This run uses the ASAP7 PDK with modified .lib files. The gates' delay, capacitance and power values were changed, so the results differ from those of the original ASAP7. The other PDK files (.lef, .gds, wire RC) are unchanged.

**src/rtl/maxnet_host_if.sv**
```systemverilog
// rtl/maxnet_host_if.sv - host-side control, engine and result FIFO signals for maxnet_host
interface maxnet_host_if;
  logic        go;
  logic [3:0]  job_count;
  logic        start;
  logic        done;
  logic [31:0] result_in;
  logic        rd_en;
  logic [31:0] rd_data;
  logic        empty;
  logic        full;
  logic        busy;
  logic        batch_done;
  logic        timeout_err;

  modport master (
    output go, job_count, done, result_in, rd_en,
    input  start, rd_data, empty, full, busy, batch_done, timeout_err
  );

  modport slave (
    input  go, job_count, done, result_in, rd_en,
    output start, rd_data, empty, full, busy, batch_done, timeout_err
  );
endinterface

```
**src/rtl/maxnet_host.sv**
```systemverilog
// rtl/maxnet_host.sv - batch sequencer for a network engine with a first-word-fall-through result FIFO
// Optional WAIT abort enabled by defining MAXNET_HOST_TIMEOUT_EN.
module maxnet_host #(
  parameter int FIFO_DEPTH     = 4,
  parameter int TIMEOUT_CYCLES = 255
) (
  input logic          clk,
  input logic          rst,
  maxnet_host_if.slave host
);
  localparam int PW = (FIFO_DEPTH > 1) ? $clog2(FIFO_DEPTH) : 1;
  localparam int CW = $clog2(FIFO_DEPTH + 1);

  typedef enum logic [2:0] {S_IDLE, S_ISSUE, S_WAIT, S_STORE, S_FINISH} state_t;

  state_t        state_q;
  logic [3:0]    remaining_q;
  logic [31:0]   hold_q;
  logic          start_q;
  logic          busy_q;
  logic          batch_done_q;

  logic [31:0]   mem_q [FIFO_DEPTH];
  logic [PW-1:0] wr_ptr_q;
  logic [PW-1:0] rd_ptr_q;
  logic [CW-1:0] count_q;
  logic [CW-1:0] count_d;
  logic          fifo_full;
  logic          fifo_empty;
  logic          wr_fire;
  logic          rd_fire;

  assign fifo_full  = (count_q == CW'(FIFO_DEPTH));
  assign fifo_empty = (count_q == '0);
  // A pop in the same cycle frees the slot, so a full FIFO still accepts the held result.
  assign wr_fire    = (state_q == S_STORE) && (!fifo_full || host.rd_en);
  assign rd_fire    = host.rd_en && !fifo_empty;

  always_comb begin
    count_d = count_q;
    if (wr_fire && !rd_fire) begin
      count_d = count_q + CW'(1);
    end else if (rd_fire && !wr_fire) begin
      count_d = count_q - CW'(1);
    end
  end

  always_ff @(posedge clk) begin
    if (rst) begin
      wr_ptr_q <= '0;
      rd_ptr_q <= '0;
      count_q  <= '0;
    end else begin
      if (wr_fire) begin
        mem_q[wr_ptr_q] <= hold_q;
        wr_ptr_q        <= wr_ptr_q + PW'(1);
      end
      if (rd_fire) begin
        rd_ptr_q <= rd_ptr_q + PW'(1);
      end
      count_q <= count_d;
    end
  end

`ifdef MAXNET_HOST_TIMEOUT_EN
  localparam int TW = $clog2(TIMEOUT_CYCLES + 1);
  logic [TW-1:0] wait_cnt_q;
  logic          timeout_err_q;
  assign host.timeout_err = timeout_err_q;
`else
  assign host.timeout_err = 1'b0;
`endif

  always_ff @(posedge clk) begin
    if (rst) begin
      state_q      <= S_IDLE;
      remaining_q  <= '0;
      hold_q       <= '0;
      start_q      <= 1'b0;
      busy_q       <= 1'b0;
      batch_done_q <= 1'b0;
`ifdef MAXNET_HOST_TIMEOUT_EN
      wait_cnt_q    <= '0;
      timeout_err_q <= 1'b0;
`endif
    end else begin
      start_q      <= 1'b0;
      batch_done_q <= 1'b0;
      case (state_q)
        S_IDLE: begin
          if (host.go) begin
            busy_q      <= 1'b1;
            remaining_q <= host.job_count;
`ifdef MAXNET_HOST_TIMEOUT_EN
            timeout_err_q <= 1'b0;
`endif
            if (host.job_count != 4'd0) begin
              state_q <= S_ISSUE;
              start_q <= 1'b1;
            end else begin
              state_q      <= S_FINISH;
              batch_done_q <= 1'b1;
            end
          end
        end
        S_ISSUE: begin
          state_q <= S_WAIT;
`ifdef MAXNET_HOST_TIMEOUT_EN
          wait_cnt_q <= '0;
`endif
        end
        S_WAIT: begin
          if (host.done) begin
            hold_q  <= host.result_in;
            state_q <= S_STORE;
          end
`ifdef MAXNET_HOST_TIMEOUT_EN
          else if (wait_cnt_q == TW'(TIMEOUT_CYCLES - 1)) begin
            timeout_err_q <= 1'b1;
            remaining_q   <= '0;
            state_q       <= S_FINISH;
            batch_done_q  <= 1'b1;
          end else begin
            wait_cnt_q <= wait_cnt_q + TW'(1);
          end
`endif
        end
        S_STORE: begin
          if (wr_fire) begin
            remaining_q <= remaining_q - 4'd1;
            if (remaining_q != 4'd1) begin
              state_q <= S_ISSUE;
              start_q <= 1'b1;
            end else begin
              state_q      <= S_FINISH;
              batch_done_q <= 1'b1;
            end
          end
        end
        S_FINISH: begin
          state_q <= S_IDLE;
          busy_q  <= 1'b0;
        end
        default: begin
          state_q <= S_IDLE;
          busy_q  <= 1'b0;
        end
      endcase
    end
  end

  assign host.start      = start_q;
  assign host.busy       = busy_q;
  assign host.batch_done = batch_done_q;
  assign host.empty      = fifo_empty;
  assign host.full       = fifo_full;
  assign host.rd_data    = fifo_empty ? 32'd0 : mem_q[rd_ptr_q];
endmodule

```
**src/flat_wrapper.sv**
```systemverilog
// flat-port wrapper written by rule: the top's interface ports become plain ports
module maxnet_host_flat 
#(
  parameter int FIFO_DEPTH     = 4,
  parameter int TIMEOUT_CYCLES = 255
)
  (clk, rst, host_go, host_job_count, host_done, host_result_in, host_rd_en, host_start, host_rd_data, host_empty, host_full, host_busy, host_batch_done, host_timeout_err);
  maxnet_host_if host_i ();
  input logic clk;
  input logic rst;
  input wire logic [$bits(host_i.go)-1:0] host_go;
  input wire logic [$bits(host_i.job_count)-1:0] host_job_count;
  input wire logic [$bits(host_i.done)-1:0] host_done;
  input wire logic [$bits(host_i.result_in)-1:0] host_result_in;
  input wire logic [$bits(host_i.rd_en)-1:0] host_rd_en;
  output wire logic [$bits(host_i.start)-1:0] host_start;
  output wire logic [$bits(host_i.rd_data)-1:0] host_rd_data;
  output wire logic [$bits(host_i.empty)-1:0] host_empty;
  output wire logic [$bits(host_i.full)-1:0] host_full;
  output wire logic [$bits(host_i.busy)-1:0] host_busy;
  output wire logic [$bits(host_i.batch_done)-1:0] host_batch_done;
  output wire logic [$bits(host_i.timeout_err)-1:0] host_timeout_err;
  assign host_i.go = host_go;
  assign host_i.job_count = host_job_count;
  assign host_i.done = host_done;
  assign host_i.result_in = host_result_in;
  assign host_i.rd_en = host_rd_en;
  assign host_start = host_i.start;
  assign host_rd_data = host_i.rd_data;
  assign host_empty = host_i.empty;
  assign host_full = host_i.full;
  assign host_busy = host_i.busy;
  assign host_batch_done = host_i.batch_done;
  assign host_timeout_err = host_i.timeout_err;
  maxnet_host #(.FIFO_DEPTH(FIFO_DEPTH), .TIMEOUT_CYCLES(TIMEOUT_CYCLES)) u_core (.clk(clk), .rst(rst), .host(host_i));
endmodule
```
**config.mk**
```make
export PLATFORM = asap7
export DESIGN_NAME = maxnet_host_flat
export DESIGN_NICKNAME = d
export VERILOG_FILES = /design/src/rtl/maxnet_host_if.sv /design/src/rtl/maxnet_host.sv /design/src/flat_wrapper.sv
export SDC_FILE = /design/constraint.sdc
export NUM_CORES = 1
export LEC_CHECK = 0
export ABC_AREA = 1
export BC_NLDM_LIB_FILES = /design/modified/asap7sc7p5t_AO_RVT_FF_nldm_211120.lib /design/modified/asap7sc7p5t_INVBUF_RVT_FF_nldm_220122.lib /design/modified/asap7sc7p5t_OA_RVT_FF_nldm_211120.lib /design/modified/asap7sc7p5t_SIMPLE_RVT_FF_nldm_211120.lib /design/modified/asap7sc7p5t_SEQ_RVT_FF_nldm_220123.lib
export BUFFER_PORTS_ARGS = -buffer_cell BUFx2_ASAP7_75t_R
export CELL_PAD_IN_SITES_DETAIL_PLACEMENT = 1
export CELL_PAD_IN_SITES_GLOBAL_PLACEMENT = 1
export CORE_ASPECT_RATIO = 2
export CORE_UTILIZATION = 25
export CORNER = BC
export CTS_CLUSTER_SIZE = 16
export DETAILED_ROUTE_END_ITERATION = 12
export GPL_TIMING_DRIVEN = 0
export PLACE_DENSITY = 0.5
export SYNTH_ARGS = -nofsm -noshare
export SYNTH_HDL_FRONTEND = slang
export SYNTH_SLANG_ARGS = --single-unit
```
**constraint.sdc**
```tcl
# times in ps, capacitances in fF
create_clock -name clk -period 110 [get_ports clk]
set_input_delay 22 -clock clk [delete_from_list [all_inputs] [get_ports clk]]
set_output_delay 22 -clock clk [all_outputs]
set_load 2 [all_outputs]
```
**asap7_excerpts/config.mk**
```make
# Excerpt of asap7/config.mk
# A value set with ?= is a default, which the design's own settings replace.
export DONT_USE_CELLS          = *x1p*_ASAP7* *xp*_ASAP7*
export DONT_USE_CELLS          += SDF* ICG*
export IO_PLACER_H             ?= M4
export IO_PLACER_V             ?= M5
export MIN_ROUTING_LAYER       ?= M2
export MIN_CLK_ROUTING_LAYER   ?= M4
export MAX_ROUTING_LAYER       ?= M7
```
**asap7_excerpts/tech.lef**
```lef
# Excerpt of asap7/lef/asap7_tech_1x_201209.lef
LAYER M1
  TYPE ROUTING ;
  DIRECTION VERTICAL ;
  PITCH 0.036 ;
  WIDTH 0.018 ;
END M1
LAYER M2
  TYPE ROUTING ;
  DIRECTION HORIZONTAL ;
  WIDTH 0.018 ;
  PITCH 0.045 0.036 ;
END M2
LAYER M3
  TYPE ROUTING ;
  DIRECTION VERTICAL ;
  PITCH 0.036 ;
  WIDTH 0.018 ;
END M3
LAYER M4
  TYPE ROUTING ;
  DIRECTION HORIZONTAL ;
  PITCH 0.048 ;
  WIDTH 0.024 ;
END M4
LAYER M5
  TYPE ROUTING ;
  DIRECTION VERTICAL ;
  PITCH 0.048 ;
  WIDTH 0.024 ;
END M5
LAYER M6
  TYPE ROUTING ;
  DIRECTION HORIZONTAL ;
  PITCH 0.064 ;
  WIDTH 0.032 ;
END M6
LAYER M7
  TYPE ROUTING ;
  DIRECTION VERTICAL ;
  PITCH 0.064 ;
  WIDTH 0.032 ;
  TYPE ROUTING ;
  DIRECTION VERTICAL ;
END M7
# Excerpt of asap7/lef/asap7sc7p5t_28_R_1x_220121a.lef
SITE asap7sc7p5t
  CLASS CORE ;
  SIZE 0.054 BY 0.270 ;
END asap7sc7p5t
```
**asap7_excerpts/setRC.tcl**
```tcl
# Excerpt of asap7/setRC.tcl
# kohm/um and fF/um, for estimates until the routed wires are extracted.
set_layer_rc -layer M2 -resistance 4.62311E-02 -capacitance 1.84542E-01
set_layer_rc -layer M3 -resistance 3.63251E-02 -capacitance 1.53955E-01
set_layer_rc -layer M4 -resistance 2.03083E-02 -capacitance 1.89434E-01
set_layer_rc -layer M5 -resistance 1.93005E-02 -capacitance 1.71593E-01
set_layer_rc -layer M6 -resistance 1.18619E-02 -capacitance 1.76146E-01
set_layer_rc -layer M7 -resistance 1.25311E-02 -capacitance 1.47030E-01
set_wire_rc -signal -resistance 3.23151E-02 -capacitance 1.73323E-01
set_wire_rc -clock -resistance 5.13971E-02 -capacitance 1.44549E-01
```
**asap7_excerpts/modified/cells.lib**
```liberty
/* modified .lib: these are not the original PDK's values */
/* An excerpt, not the whole library; the values are the modified ones that the flow read. It holds,
   for a selection of cell families, the type with the most instances after synthesis of the first
   run. Some cells of the worst setup path after synthesis of the first run are included. Delay
   tables are given for some arcs of that path, cut to the rows and columns near its slews and
   loads. Of an arc's conditions, only those that set its delay on the path are kept. Further tables
   are examples, with their first few index points only. All files have the units and conditions of
   the first. Other cells, attributes and tables are omitted. */
/* /design/modified/asap7sc7p5t_AO_RVT_FF_nldm_211120.lib (modified) */
library (asap7sc7p5t_AO_RVT_FF_nldm_211120) {
  delay_model : table_lookup;
  capacitive_load_unit (1,ff);
  leakage_power_unit : "1pW";
  time_unit : "1ps";
  voltage_unit : "1V";
  nom_voltage : 0.77;
  lu_table_template (delay_template_7x7_x1) {
    variable_1 : input_net_transition;
    variable_2 : total_output_net_capacitance;
  }
  cell (AO21x1_ASAP7_75t_R) {
    area : 0.08748;
    leakage_power () {
      value : 124.663;
    }
    pin (Y) {
      direction : output;
      function : "(A1 * A2) + (B)";
      timing () {
        related_pin : "B";
        timing_sense : positive_unate;
        timing_type : combinational;
        when : "(!A1 * A2)";
        cell_fall (delay_template_7x7_x1) {
          index_1 ("5, 10, 20, 40");
          index_2 ("0.72, 1.44");
          values ( \
            "11.8389, 13.5634", \
            "12.7196, 14.4455", \
            "14.3695, 16.1126", \
            "16.9175, 18.7271" \
          );
        }
      }
    }
    pin (A1) {
      direction : input;
      capacitance : 0.651008;
    }
    pin (A2) {
      direction : input;
      capacitance : 0.665882;
    }
    pin (B) {
      direction : input;
      capacitance : 0.666186;
    }
  }
  cell (AOI21x1_ASAP7_75t_R) {
    area : 0.11664;
    pin (Y) {
      direction : output;
      function : "(!A1 * !B) + (!A2 * !B)";
      timing () {
        related_pin : "A2";
        timing_sense : negative_unate;
        timing_type : combinational;
        cell_rise (delay_template_7x7_x1) {
          index_1 ("5, 10");
          index_2 ("1.44, 2.88");
          values ( \
            "7.45597, 10.3799", \
            "8.42361, 11.345" \
          );
        }
      }
    }
    pin (A1) {
      direction : input;
      capacitance : 1.30178;
    }
    pin (A2) {
      direction : input;
      capacitance : 1.14426;
    }
    pin (B) {
      direction : input;
      capacitance : 1.3037;
    }
  }
}
/* /design/modified/asap7sc7p5t_INVBUF_RVT_FF_nldm_220122.lib (modified) */
library (asap7sc7p5t_INVBUF_RVT_FF_nldm_211120) {
  lu_table_template (delay_template_7x7_x1) {
    variable_1 : input_net_transition;
    variable_2 : total_output_net_capacitance;
  }
  cell (BUFx2_ASAP7_75t_R) {
    area : 0.0729;
    leakage_power () {
      value : 66.1037;
    }
    pin (Y) {
      direction : output;
      function : "A";
      timing () {
        related_pin : "A";
        timing_sense : positive_unate;
        timing_type : combinational;
        cell_fall (delay_template_7x7_x1) {
          index_1 ("10, 20");
          index_2 ("5.76, 11.52");
          values ( \
            "10.9363, 14.545", \
            "12.5675, 16.1543" \
          );
        }
      }
    }
    pin (A) {
      direction : input;
      capacitance : 0.594353;
    }
  }
  cell (INVx1_ASAP7_75t_R) {
    area : 0.04374;
    leakage_power () {
      value : 36.5301;
    }
    pin (Y) {
      direction : output;
      function : "!A";
      timing () {
        related_pin : "A";
        timing_sense : negative_unate;
        timing_type : combinational;
        cell_fall (delay_template_7x7_x1) {
          index_1 ("10, 20, 40");
          index_2 ("2.88, 5.76, 11.52");
          values ( \
            "8.07249, 12.762, 22.1915", \
            "10.1948, 15.0869, 24.4491", \
            "13.273, 19.3474, 29.0439" \
          );
        }
      }
    }
    pin (A) {
      direction : input;
      capacitance : 0.881994;
    }
  }
}
/* /design/modified/asap7sc7p5t_OA_RVT_FF_nldm_211120.lib (modified) */
library (asap7sc7p5t_OA_RVT_FF_nldm_211120) {
  lu_table_template (delay_template_7x7_x1) {
    variable_1 : input_net_transition;
    variable_2 : total_output_net_capacitance;
  }
  power_lut_template (power_template_7x7_x1) {
    variable_1 : input_transition_time;
    variable_2 : total_output_net_capacitance;
  }
  cell (OAI21x1_ASAP7_75t_R) {
    area : 0.11664;
    leakage_power () {
      value : 72.3439;
    }
    pin (Y) {
      direction : output;
      function : "(!A1 * !A2) + (!B)";
      timing () {
        related_pin : "A1";
        timing_sense : negative_unate;
        timing_type : combinational;
        cell_rise (delay_template_7x7_x1) {
          index_1 ("5, 10");
          index_2 ("0.72, 1.44, 2.88");
          values ( \
            "4.87942, 6.10563, 8.47808", \
            "5.84289, 7.04986, 9.42957" \
          );
        }
      }
      internal_power () {
        related_pin : "B";
        when : "(!A1 * A2)";
        rise_power (power_template_7x7_x1) {
          index_1 ("5, 10, 20");
          index_2 ("0.72, 1.44");
          values ( \
            "0.488681, 0.49813", \
            "0.47736, 0.483062", \
            "0.477495, 0.481823" \
          );
        }
      }
    }
    pin (A1) {
      direction : input;
      capacitance : 1.61097;
    }
    pin (A2) {
      direction : input;
      capacitance : 1.4026;
    }
    pin (B) {
      direction : input;
      capacitance : 1.79256;
    }
  }
}
/* /design/modified/asap7sc7p5t_SIMPLE_RVT_FF_nldm_211120.lib (modified) */
library (asap7sc7p5t_SIMPLE_RVT_FF_nldm_250407) {
  lu_table_template (delay_template_7x7) {
    variable_1 : input_net_transition;
    variable_2 : total_output_net_capacitance;
  }
  power_lut_template (power_template_7x7) {
    variable_1 : input_transition_time;
    variable_2 : total_output_net_capacitance;
  }
  cell (AND2x2_ASAP7_75t_R) {
    area : 0.08748;
    cell_leakage_power : 109.667;
    leakage_power () {
      value : 109.667;
    }
    pin (Y) {
      direction : output;
      function : "(A * B)";
      timing () {
        related_pin : "A";
        timing_sense : positive_unate;
        timing_type : combinational;
        cell_rise (delay_template_7x7) {
          index_1 ("5, 10");
          index_2 ("1.44, 2.88, 5.76");
          values ( \
            "8.35609, 9.7869, 12.2551", \
            "8.91383, 10.3433, 12.8082" \
          );
        }
      }
    }
    pin (A) {
      direction : input;
      capacitance : 0.678632;
    }
    pin (B) {
      direction : input;
      capacitance : 0.692413;
    }
  }
  cell (NAND2x2_ASAP7_75t_R) {
    area : 0.1458;
    cell_leakage_power : 110.996;
    leakage_power () {
      value : 110.996;
    }
    pin (Y) {
      direction : output;
      function : "(!A) + (!B)";
      timing () {
        related_pin : "A";
        timing_sense : negative_unate;
        timing_type : combinational;
        cell_rise (delay_template_7x7) {
          index_1 ("5, 10");
          index_2 ("1.44, 2.88");
          values ( \
            "3.92814, 4.95713", \
            "4.7678, 5.80304" \
          );
        }
      }
      internal_power () {
        related_pin : "B";
        rise_power (power_template_7x7) {
          index_1 ("5, 10, 20");
          index_2 ("1.44, 2.88, 5.76");
          values ( \
            "0.553305, 0.60384, 0.648709", \
            "0.505145, 0.549241, 0.601868", \
            "0.486049, 0.510815, 0.549983" \
          );
        }
      }
    }
    pin (A) {
      direction : input;
      capacitance : 1.95215;
    }
    pin (B) {
      direction : input;
      capacitance : 2.06624;
    }
  }
  cell (OR2x2_ASAP7_75t_R) {
    area : 0.08748;
    cell_leakage_power : 84.3712;
    leakage_power () {
      value : 84.3712;
    }
    pin (Y) {
      direction : output;
      function : "(A) + (B)";
      timing () {
        related_pin : "A";
        timing_sense : positive_unate;
        timing_type : combinational;
        cell_rise (delay_template_7x7) {
          index_1 ("5, 10");
          index_2 ("1.44, 2.88");
          values ( \
            "7.14185, 8.3195", \
            "7.9222, 9.0968" \
          );
        }
      }
    }
    pin (A) {
      direction : input;
      capacitance : 0.62579;
    }
    pin (B) {
      direction : input;
      capacitance : 0.623526;
    }
  }
  cell (TIELOx1_ASAP7_75t_R) {
    area : 0.04374;
    cell_leakage_power : 1.43888;
    leakage_power () {
      value : 1.43888;
    }
    pin (L) {
      direction : output;
      function : "0";
    }
  }
  cell (XOR2x2_ASAP7_75t_R) {
    area : 0.16038;
    cell_leakage_power : 170.338;
    leakage_power () {
      value : 170.338;
    }
    pin (Y) {
      direction : output;
      function : "(A * !B) + (!A * B)";
      timing () {
        related_pin : "A";
        timing_sense : non_unate;
        timing_type : combinational;
        cell_rise (delay_template_7x7) {
          index_1 ("5, 10, 20");
          index_2 ("1.44, 2.88");
          values ( \
            "17.6032, 19.5733", \
            "18.7214, 20.6946", \
            "20.666, 22.6409" \
          );
        }
      }
    }
    pin (A) {
      direction : input;
      capacitance : 1.34437;
    }
    pin (B) {
      direction : input;
      capacitance : 1.46035;
    }
  }
}
/* /design/modified/asap7sc7p5t_SEQ_RVT_FF_nldm_220123.lib (modified) */
library (asap7sc7p5t_SEQ_RVT_FF_nldm_220123) {
  lu_table_template (delay_template_7x7) {
    variable_1 : input_net_transition;
    variable_2 : total_output_net_capacitance;
  }
  power_lut_template (passive_power_template_7x1) {
    variable_1 : input_transition_time;
  }
  cell (DFFHQNx1_ASAP7_75t_R) {
    area : 0.2916;
    leakage_power () {
      value : 189.879;
    }
    pin (QN) {
      direction : output;
      function : "IQN";
      timing () {
        related_pin : "CLK";
        timing_sense : non_unate;
        timing_type : rising_edge;
        cell_rise (delay_template_7x7) {
          index_1 ("5, 10");
          index_2 ("1.44, 2.88, 5.76, 11.52");
          values ( \
            "30.4107, 34.877, 42.3526, 55.4384", \
            "31.6678, 36.1392, 43.6316, 56.7282" \
          );
        }
      }
    }
    pin (CLK) {
      direction : input;
      capacitance : 0.54811;
      internal_power () {
        when : "(!D * !QN)";
        fall_power (passive_power_template_7x1) {
          index_1 ("5, 10, 20");
          values ( \
            "0.985416, 0.977462, 0.970383" \
          );
        }
      }
    }
    pin (D) {
      direction : input;
      capacitance : 0.652417;
    }
    ff (IQN,IQNN) {
      clocked_on : "CLK";
      next_state : "!D";
    }
  }
}
```
# results with the modified .lib
The excerpt's cells in the synthesized netlist of the first run
Cells by type: INVx1 (count 194, area 8.486 sq um); DFFHQNx1 (count 179, area 52.196 sq um); OAI21x1 (count 167, area 19.479 sq um); AO21x1 (count 165, area 14.434 sq um); NAND2x2 (count 114, area 16.621 sq um); BUFx2 (count 61, area 4.447 sq um); AOI21x1 (count 37, area 4.316 sq um); OR2x2 (count 7, area 0.612 sq um); AND2x2 (count 6, area 0.525 sq um); XOR2x2 (count 2, area 0.321 sq um); TIELOx1 (count 1, area 0.044 sq um); types not in the excerpt (13) (count 118, area 14.988 sq um); total (count 1051, area 136.469 sq um).

Cell delays on the worst setup path before layout of the first run
OpenSTA, ideal clock, no wires.

Path type: register -> output. Launch clock arrival: 0.0 ps.

Arcs: DFFHQNx1 (pins CLK to QN, edges rise to rise, input transition 0.0 ps, output load 3.98 fF, cell delay 36.5 ps); INVx1 (pins A to Y, edges rise to fall, input transition 26.3 ps, output load 3.11 fF, cell delay 11.6 ps); BUFx2 (pins A to Y, edges fall to fall, input transition 14.7 ps, output load 6.66 fF, cell delay 12.3 ps); AO21x1 (pins B to Y, edges fall to fall, input transition 10.2 ps, output load 0.67 fF, cell delay 12.6 ps); AO21x1 (pins B to Y, edges fall to fall, input transition 5.6 ps, output load 1.14 fF, cell delay 13.0 ps); AOI21x1 (pins A2 to Y, edges fall to rise, input transition 7.3 ps, output load 2.00 fF, cell delay 9.0 ps).

Arrival: 94.9 ps. Data required time: 88.0 ps. Setup slack: -6.9 ps.

# results with the modified .lib
==> results of run 1 <==
-- cell usage after synthesis --
master	number	area share, %
BUFx3	6	0.38
INVx1	194	6.2
NAND3x2	3	0.64
OAI22x1	2	0.21
INVx2	4	0.17
BUFx6f	16	1.7
BUFx2	61	3.3
AND3x1	2	0.13
NAND2x1	48	3.1
XOR2x2	2	0.24
TIELOx1	1	0.032
NAND3x1	12	1.4
AOI21x1	37	3.2
OA21x2	2	0.15
BUFx12f	12	2.3
AO21x1	165	11
OAI21x1	167	14
NAND2x2	114	12
AND2x2	6	0.38
AND4x1	2	0.15
DFFHQNx1	179	38
OR3x1	3	0.19
OR2x2	7	0.45
OR4x1	6	0.45
-- final cells by class --
| class | count | area, µm² | share of cell area (%) |
|---|---|---|---|
| Tie cell | 1 | 0.0437 | 0.0246 |
| Sequential cell | 179 | 52.3 | 29.4 |
| Clock inverter | 8 | 0.554 | 0.311 |
| Timing Repair Buffer | 198 | 24.1 | 13.5 |
| Buffer | 88 | 12.2 | 6.88 |
| Inverter | 198 | 8.97 | 5.04 |
| Clock buffer | 23 | 6.24 | 3.51 |
| Tap cell | 244 | 7.12 | 4.00 |
| Multi-Input combinational cell | 578 | 66.4 | 37.3 |
-- critical path: stages (launching register included) --
cell and delay, ps:
DFFHQNx1 28, BUFx3 9, BUFx12f 7, BUFx6f 10
AO21x1 12, AO21x1 14, AOI21x1 7, BUFx3 7
-- logic make-up (layout without fill, tap and decap cells) --
kind of cell	count (synthesis)	after routing	share of synthesized area, %
AO/OA/AOI/OAI	373	373	28.4
buffers and inverters	293	515	14.0
AND/OR/NAND/NOR	203	203	19.1
flip-flops	179	179	38.2
XOR/XNOR	2	2	0.235
other	1	1	0.0321
-- routing by layer --
layer | part of all wire (%) | vias to the layer above | track usage, %
M5 | 1.3 | 0 | 1.15
M2 | 42 | 5243 | 15.2
M7 | 0 | - | 0
M3 | 52 | 247 | 14.6
M6 | 0 | 0 | 0
M1 | - | 3695 | -
M4 | 4.4 | 37 | 1.55
-- sequential cells by signal (all words and copies together) (netlist names), named ones only --
signal,flops
u_core.state_q,3
u_core.rd_ptr_q,2
u_core.host.start,1
u_core.wr_ptr_q,2
u_core.host.batch_done,1
u_core.count_q,3
u_core.remaining_q,4
u_core.mem_q,128
u_core.host.busy,1
u_core.hold_q,32
-- per-stage QoR --
step | cell area [µm²] | utilization [%] | power, mW | setup WS, ps | hold slack, ps
final | 178 | 32.8 | 10.6 | -45.3 | 2.36
after global routing | 178 | 32.8 | 10.9 | -50.0 | 1.16
after CTS | 175 | 32.2 | 10.4 | -42.1 | 0.00190
after detailed placement | 149 | 27.5 | 7.38 | -34.2 | 30.4
after global placement | 149 | 27.5 | 7.35 | -32.9 | 30.1
after floorplan | 137 | - | 6.68 | -5.75 | 22.8
-- worst max-delay path by stage --
stage                           to  slack [ps]  cells after the start
2_1_floorplan  u_core.mem_q[2][10]          -6                      8
3_3_place_gp      host_rd_data[25]         -33                      5
3_5_place_dp      host_rd_data[25]         -34                      5
4_1_cts           host_rd_data[17]         -42                      7
5_1_grt           host_rd_data[30]         -50                      7
6_report          host_rd_data[16]         -45                      7
-- repair_timing --
item | 4_1_cts | 5_1_grt
hold endpoints to repair | 10 | 0
pin swaps | 64 | 61
hold buffers | 10 | 0
setup buffers | 63 | 31
endpoints found under the setup margin | 204 | 206
resized for setup | 221 | 87
cloned | 31 | 4
-- where the power goes --
part,leakage (nW),total [mW],switching [mW],internal [mW]
clock,5.10,2.51,1.11,1.40
combinational,99.5,4.02,2.34,1.67
sequential,37.4,4.05,0.134,3.92
total,142,10.6,3.59,6.99
==> out/summary.txt, run 1 <==
Leading cell types in the layout, fill and taps excluded -> INVx1, DFFHQNx1, OAI21x1, AO21x1, NAND2x2
Non-Filler Instances -> 1517
Failing checks -> negative setup slack
Post-Place Cells -> 1371
RSZ-0062 raised after global routing -> yes
Status -> finished, violations left
DR vias/cell -> 6.08
Synthesized flop and latch total -> 179
Max Transition Viols Final -> 0
PD cells -> 59500 nW/µm²
Seq/Total Area, Yosys -> 38.2%
Syn_nets -> 1092
Reg2reg start -> u_core.count_q[0]
M4 WL post-DR -> 160 µm
Wirelength per Cell -> 2.37 µm
Hold depth -> 4
CTS buffer count -> 17
GRT Residual Overflow -> 0
Filler cell count -> 2954
Depth of the most critical reg-to-reg path -> 9
First-pass GRT wire length -> 5.29 mm
Worst-skew pair later-pin latency -> 32 ps
Fmax -> 6440 MHz
Area delta synth->final -> 30.4%
Layout cell share with drive strength beyond 1 -> 38.3%
CTS tree -> built
Worst IR drop on VDD -> 22700 µV
Syn Area/Cell -> 0.130 µm²
Die Span Y -> 35.0 µm
Req. time, crit path -> 88 ps
Clock skew -> 4.65 ps
Maxcap violations -> 0
Worst Path Max Fanout -> 12
Final Worst Setup Slack -> -45.3 ps
Commonest non-fill, non-tap cell in the layout -> INVx1
Vias in the first global route -> 9025
Crit. End Element -> primary output
Area of the mapped netlist -> 136 µm²
Gpl congestion -> 0.538
Drt drc -> 0
H-tree lvl count -> 4
Crit path DAT -> 133 ps
Setup TNS -> -3124 ps
Setup CP Type -> flip-flop to primary output
Clock Sink Count -> 179
Die width -> 18.5 µm
Largest net degree at the start of global routing -> 17
Die area -> 649 µm²
Tcrit/Tclk final -> 141%
Reg clk slew, reported paths -> 7 ps
Critical Path Start Type -> flip-flop
1st-iter DRT viols -> 75
Unique masters post-synth -> 24
Antenna Nets Post-Route -> 0
Final Hold Vio Count -> 0
Reg-to-reg slack, setup -> -16 ps
Clock Tree Buf Depth -> 2
Wl on M2 -> 1.51 mm
Yosys Warn Count -> 1
Ports -> 79
Worst slew margin -> 87.2%
# diodes -> 0
Root Driver -> BUFx8
Post-Route WL -> 3.60 mm
Post-detail-place hpwl -> 2.36 mm
Tot GR Track Use -> 6.76%
Worst-Margin Slew -> 40.9 ps
# setup viols final -> 196
Final min period -> 155 ps
Endpoint, Worst Hold -> u_core.hold_q[1]
Mapped Cells -> 1051
Core ar. -> 543 µm²
WL M3 -> 1.87 mm
DR vias -> 9222
Initial core utilization -> 25.2%
# rows -> 122
R2r endpoint -> u_core.mem_q[3][9]
Hold Path Class -> input port to flip-flop
Drt first pass iters -> 3
# nets final -> 1302
IO buf count -> 76
Lkg Pwr -> 142 nW
Worst Hold Launch -> host_result_in[1]
Power figures use the tool's default switching activity.
==> inputs of run 2 (changes only) <==
Settings changed: SKIP_LAST_GASP from default to 1.
# results with the modified .lib
==> out/summary.txt, run 2 (synthesis results as in run 1) <==
Status -> finished, violations left
Failing checks -> negative setup slack
# rows -> 122
Worst path bufs/invs -> 4
Hold depth -> 4
Root Driver -> BUFx8
Hold WS -> 2.49 ps
Worst slew margin -> 87.1%
Max Transition Viols Final -> 0
Depth of the most critical reg-to-reg path -> 9
Reg2reg start -> u_core.count_q[0]
First-pass GRT wire length -> 5.29 mm
Maxcap violations -> 0
DR vias/cell -> 6.08
Tcrit/Tclk final -> 141%
Largest regs -> u_core.mem_q: 128 flops, u_core.hold_q: 32 flops, u_core.remaining_q: 4 flops
Wirelength per Cell -> 2.37 µm
Worst-skew pair later-pin latency -> 32 ps
CP max stage delay -> 28 ps
Core ar. -> 543 µm²
Worst Hold Launch -> host_result_in[1]
Reg clk slew, reported paths -> 7 ps
Gpl congestion -> 0.538
# nets final -> 1303
Drt drc -> 0
Worst-Margin Slew -> 41.4 ps
Slowest cell on the critical path -> DFFHQNx1
1st-iter DRT viols -> 70
Fin util -> 32.8%
R2r endpoint -> u_core.mem_q[3][9]
Leading cell types in the layout, fill and taps excluded -> INVx1, DFFHQNx1, OAI21x1, AO21x1, NAND2x2
RSZ-0062 raised after global routing -> yes
Drt first pass iters -> 3
Hold Path Class -> input port to flip-flop
Ports -> 79
Req. time, crit path -> 88 ps
Critical Path Start Type -> flip-flop
Area delta synth->final -> 30.5%
Largest register FFs -> 128
Endpoint, Worst Hold -> u_core.hold_q[1]
Post-detail-place hpwl -> 2.36 mm
Clock skew -> 5.07 ps
DR vias -> 9236
Reg-to-reg slack, setup -> -17 ps
Die area -> 649 µm²
PD cells -> 59400 nW/µm²
Die Span Y -> 35.0 µm
Initial core utilization -> 25.2%
Final Hold Vio Count -> 0
Fmax -> 6440 MHz
Crit. End Element -> primary output
Vias in the first global route -> 9007
H-tree lvl count -> 4
Post-Route WL -> 3.60 mm
Die width -> 18.5 µm
Clock Tree Buf Depth -> 2
Biggest register -> u_core.mem_q
CTS buffer count -> 17
Worst path depth -> 7
Final Worst Setup Slack -> -45.3 ps
Commonest non-fill, non-tap cell in the layout -> INVx1
GRT Residual Overflow -> 0
Clock Sink Count -> 179
Setup CP Type -> flip-flop to primary output
Crit path DAT -> 133 ps
Crit path max-delay family -> compound AO/OA/AOI/OAI gates
Antenna Nets Post-Route -> 0
Lkg Pwr -> 142 nW
Final min period -> 155 ps
CTS tree -> built
Worst IR drop on VDD -> 22700 µV
Worst Path Max Fanout -> 12
IO buf count -> 76
Layout cell share with drive strength beyond 1 -> 38.2%
# setup viols final -> 205
Largest net degree at the start of global routing -> 17
# diodes -> 0
Tot GR Track Use -> 6.76%
Worst-path cell chain -> BUFx3, BUFx12f, BUFx12f, AO21x1, AO21x1, AOI21x1, BUFx3
-- run 2: layout make-up --
| class | count | area (µm²) |
|---|---|---|
| clock inverters | 8 | 0.554 |
| multi-input cells | 578 | 66.4 |
| plain buffers | 88 | 12.5 |
| well taps | 244 | 7.12 |
| inverters | 198 | 8.97 |
| repair buffers | 199 | 24.1 |
| flip-flops and latches | 179 | 52.3 |
| clock buffers | 23 | 6.24 |
| tie cells | 1 | 0.0437 |
| fillers | 2958 | 364 |
-- run 2: what timing repair did --
action / CTS / global route
setup buffers: 63 / 33
endpoints found under the setup margin: 204 / 208
hold buffers: 10 / 0
resized for setup: 208 / 97
pin swaps: 63 / 67
hold endpoints to repair: 10 / 0
cloned: 31 / 4
-- run 2: how the worst max path moves through the flow --
| stage | startpoint | to | slack (ps) |
|---|---|---|---|
| 2_1_floorplan | u_core.state_q[1] | u_core.mem_q[2][10] | -6 |
| 3_3_place_gp | u_core.count_q[0] | host_rd_data[25] | -33 |
| 3_5_place_dp | u_core.count_q[0] | host_rd_data[25] | -34 |
| 4_1_cts | flip-flop | host_rd_data[17] | -42 |
| 5_1_grt | flip-flop | host_rd_data[30] | -50 |
| 6_report | flip-flop | host_rd_data[25] | -45 |
-- run 2: routing by layer --
metal	track usage, %	vias to the layer above	wire (µm)
M4	1.55	37	161
M6	0	0	0
M1	-	3697	-
M7	0	-	0
M5	1.15	0	47
M2	15.3	5240	1510
M3	14.6	262	1870
-- run 2: worst min-delay path, cell delays in order --
cell     delay [ps]
BUFx2             6
OAI21x1           4
AO21x1            8
INVx1             3
-- run 2: stage by stage --
step / std cells / cell area (µm²) / TNS (ps) / setup slack [ps] / total power, mW
6_report: 1518 / 178 / -3259 / -45.3 / 10.6
4_1_cts: 1503 / 174 / -2731 / -42.1 / 10.4
3_5_place_dp: 1371 / 149 / -3649 / -34.2 / 7.38
5_1_grt: 1518 / 178 / -3881 / -50.3 / 10.9
2_1_floorplan: 1051 / 137 / -927 / -5.75 / 6.68
3_3_place_gp: 1371 / 149 / -3459 / -32.9 / 7.35
-- run 2: report_power, final --
group	leakage, nW	internal [mW]	switching (mW)
registers	37.4	3.92	0.133
clock network	5.10	1.40	1.11
logic	99.9	1.67	2.35
total	142	6.99	3.60
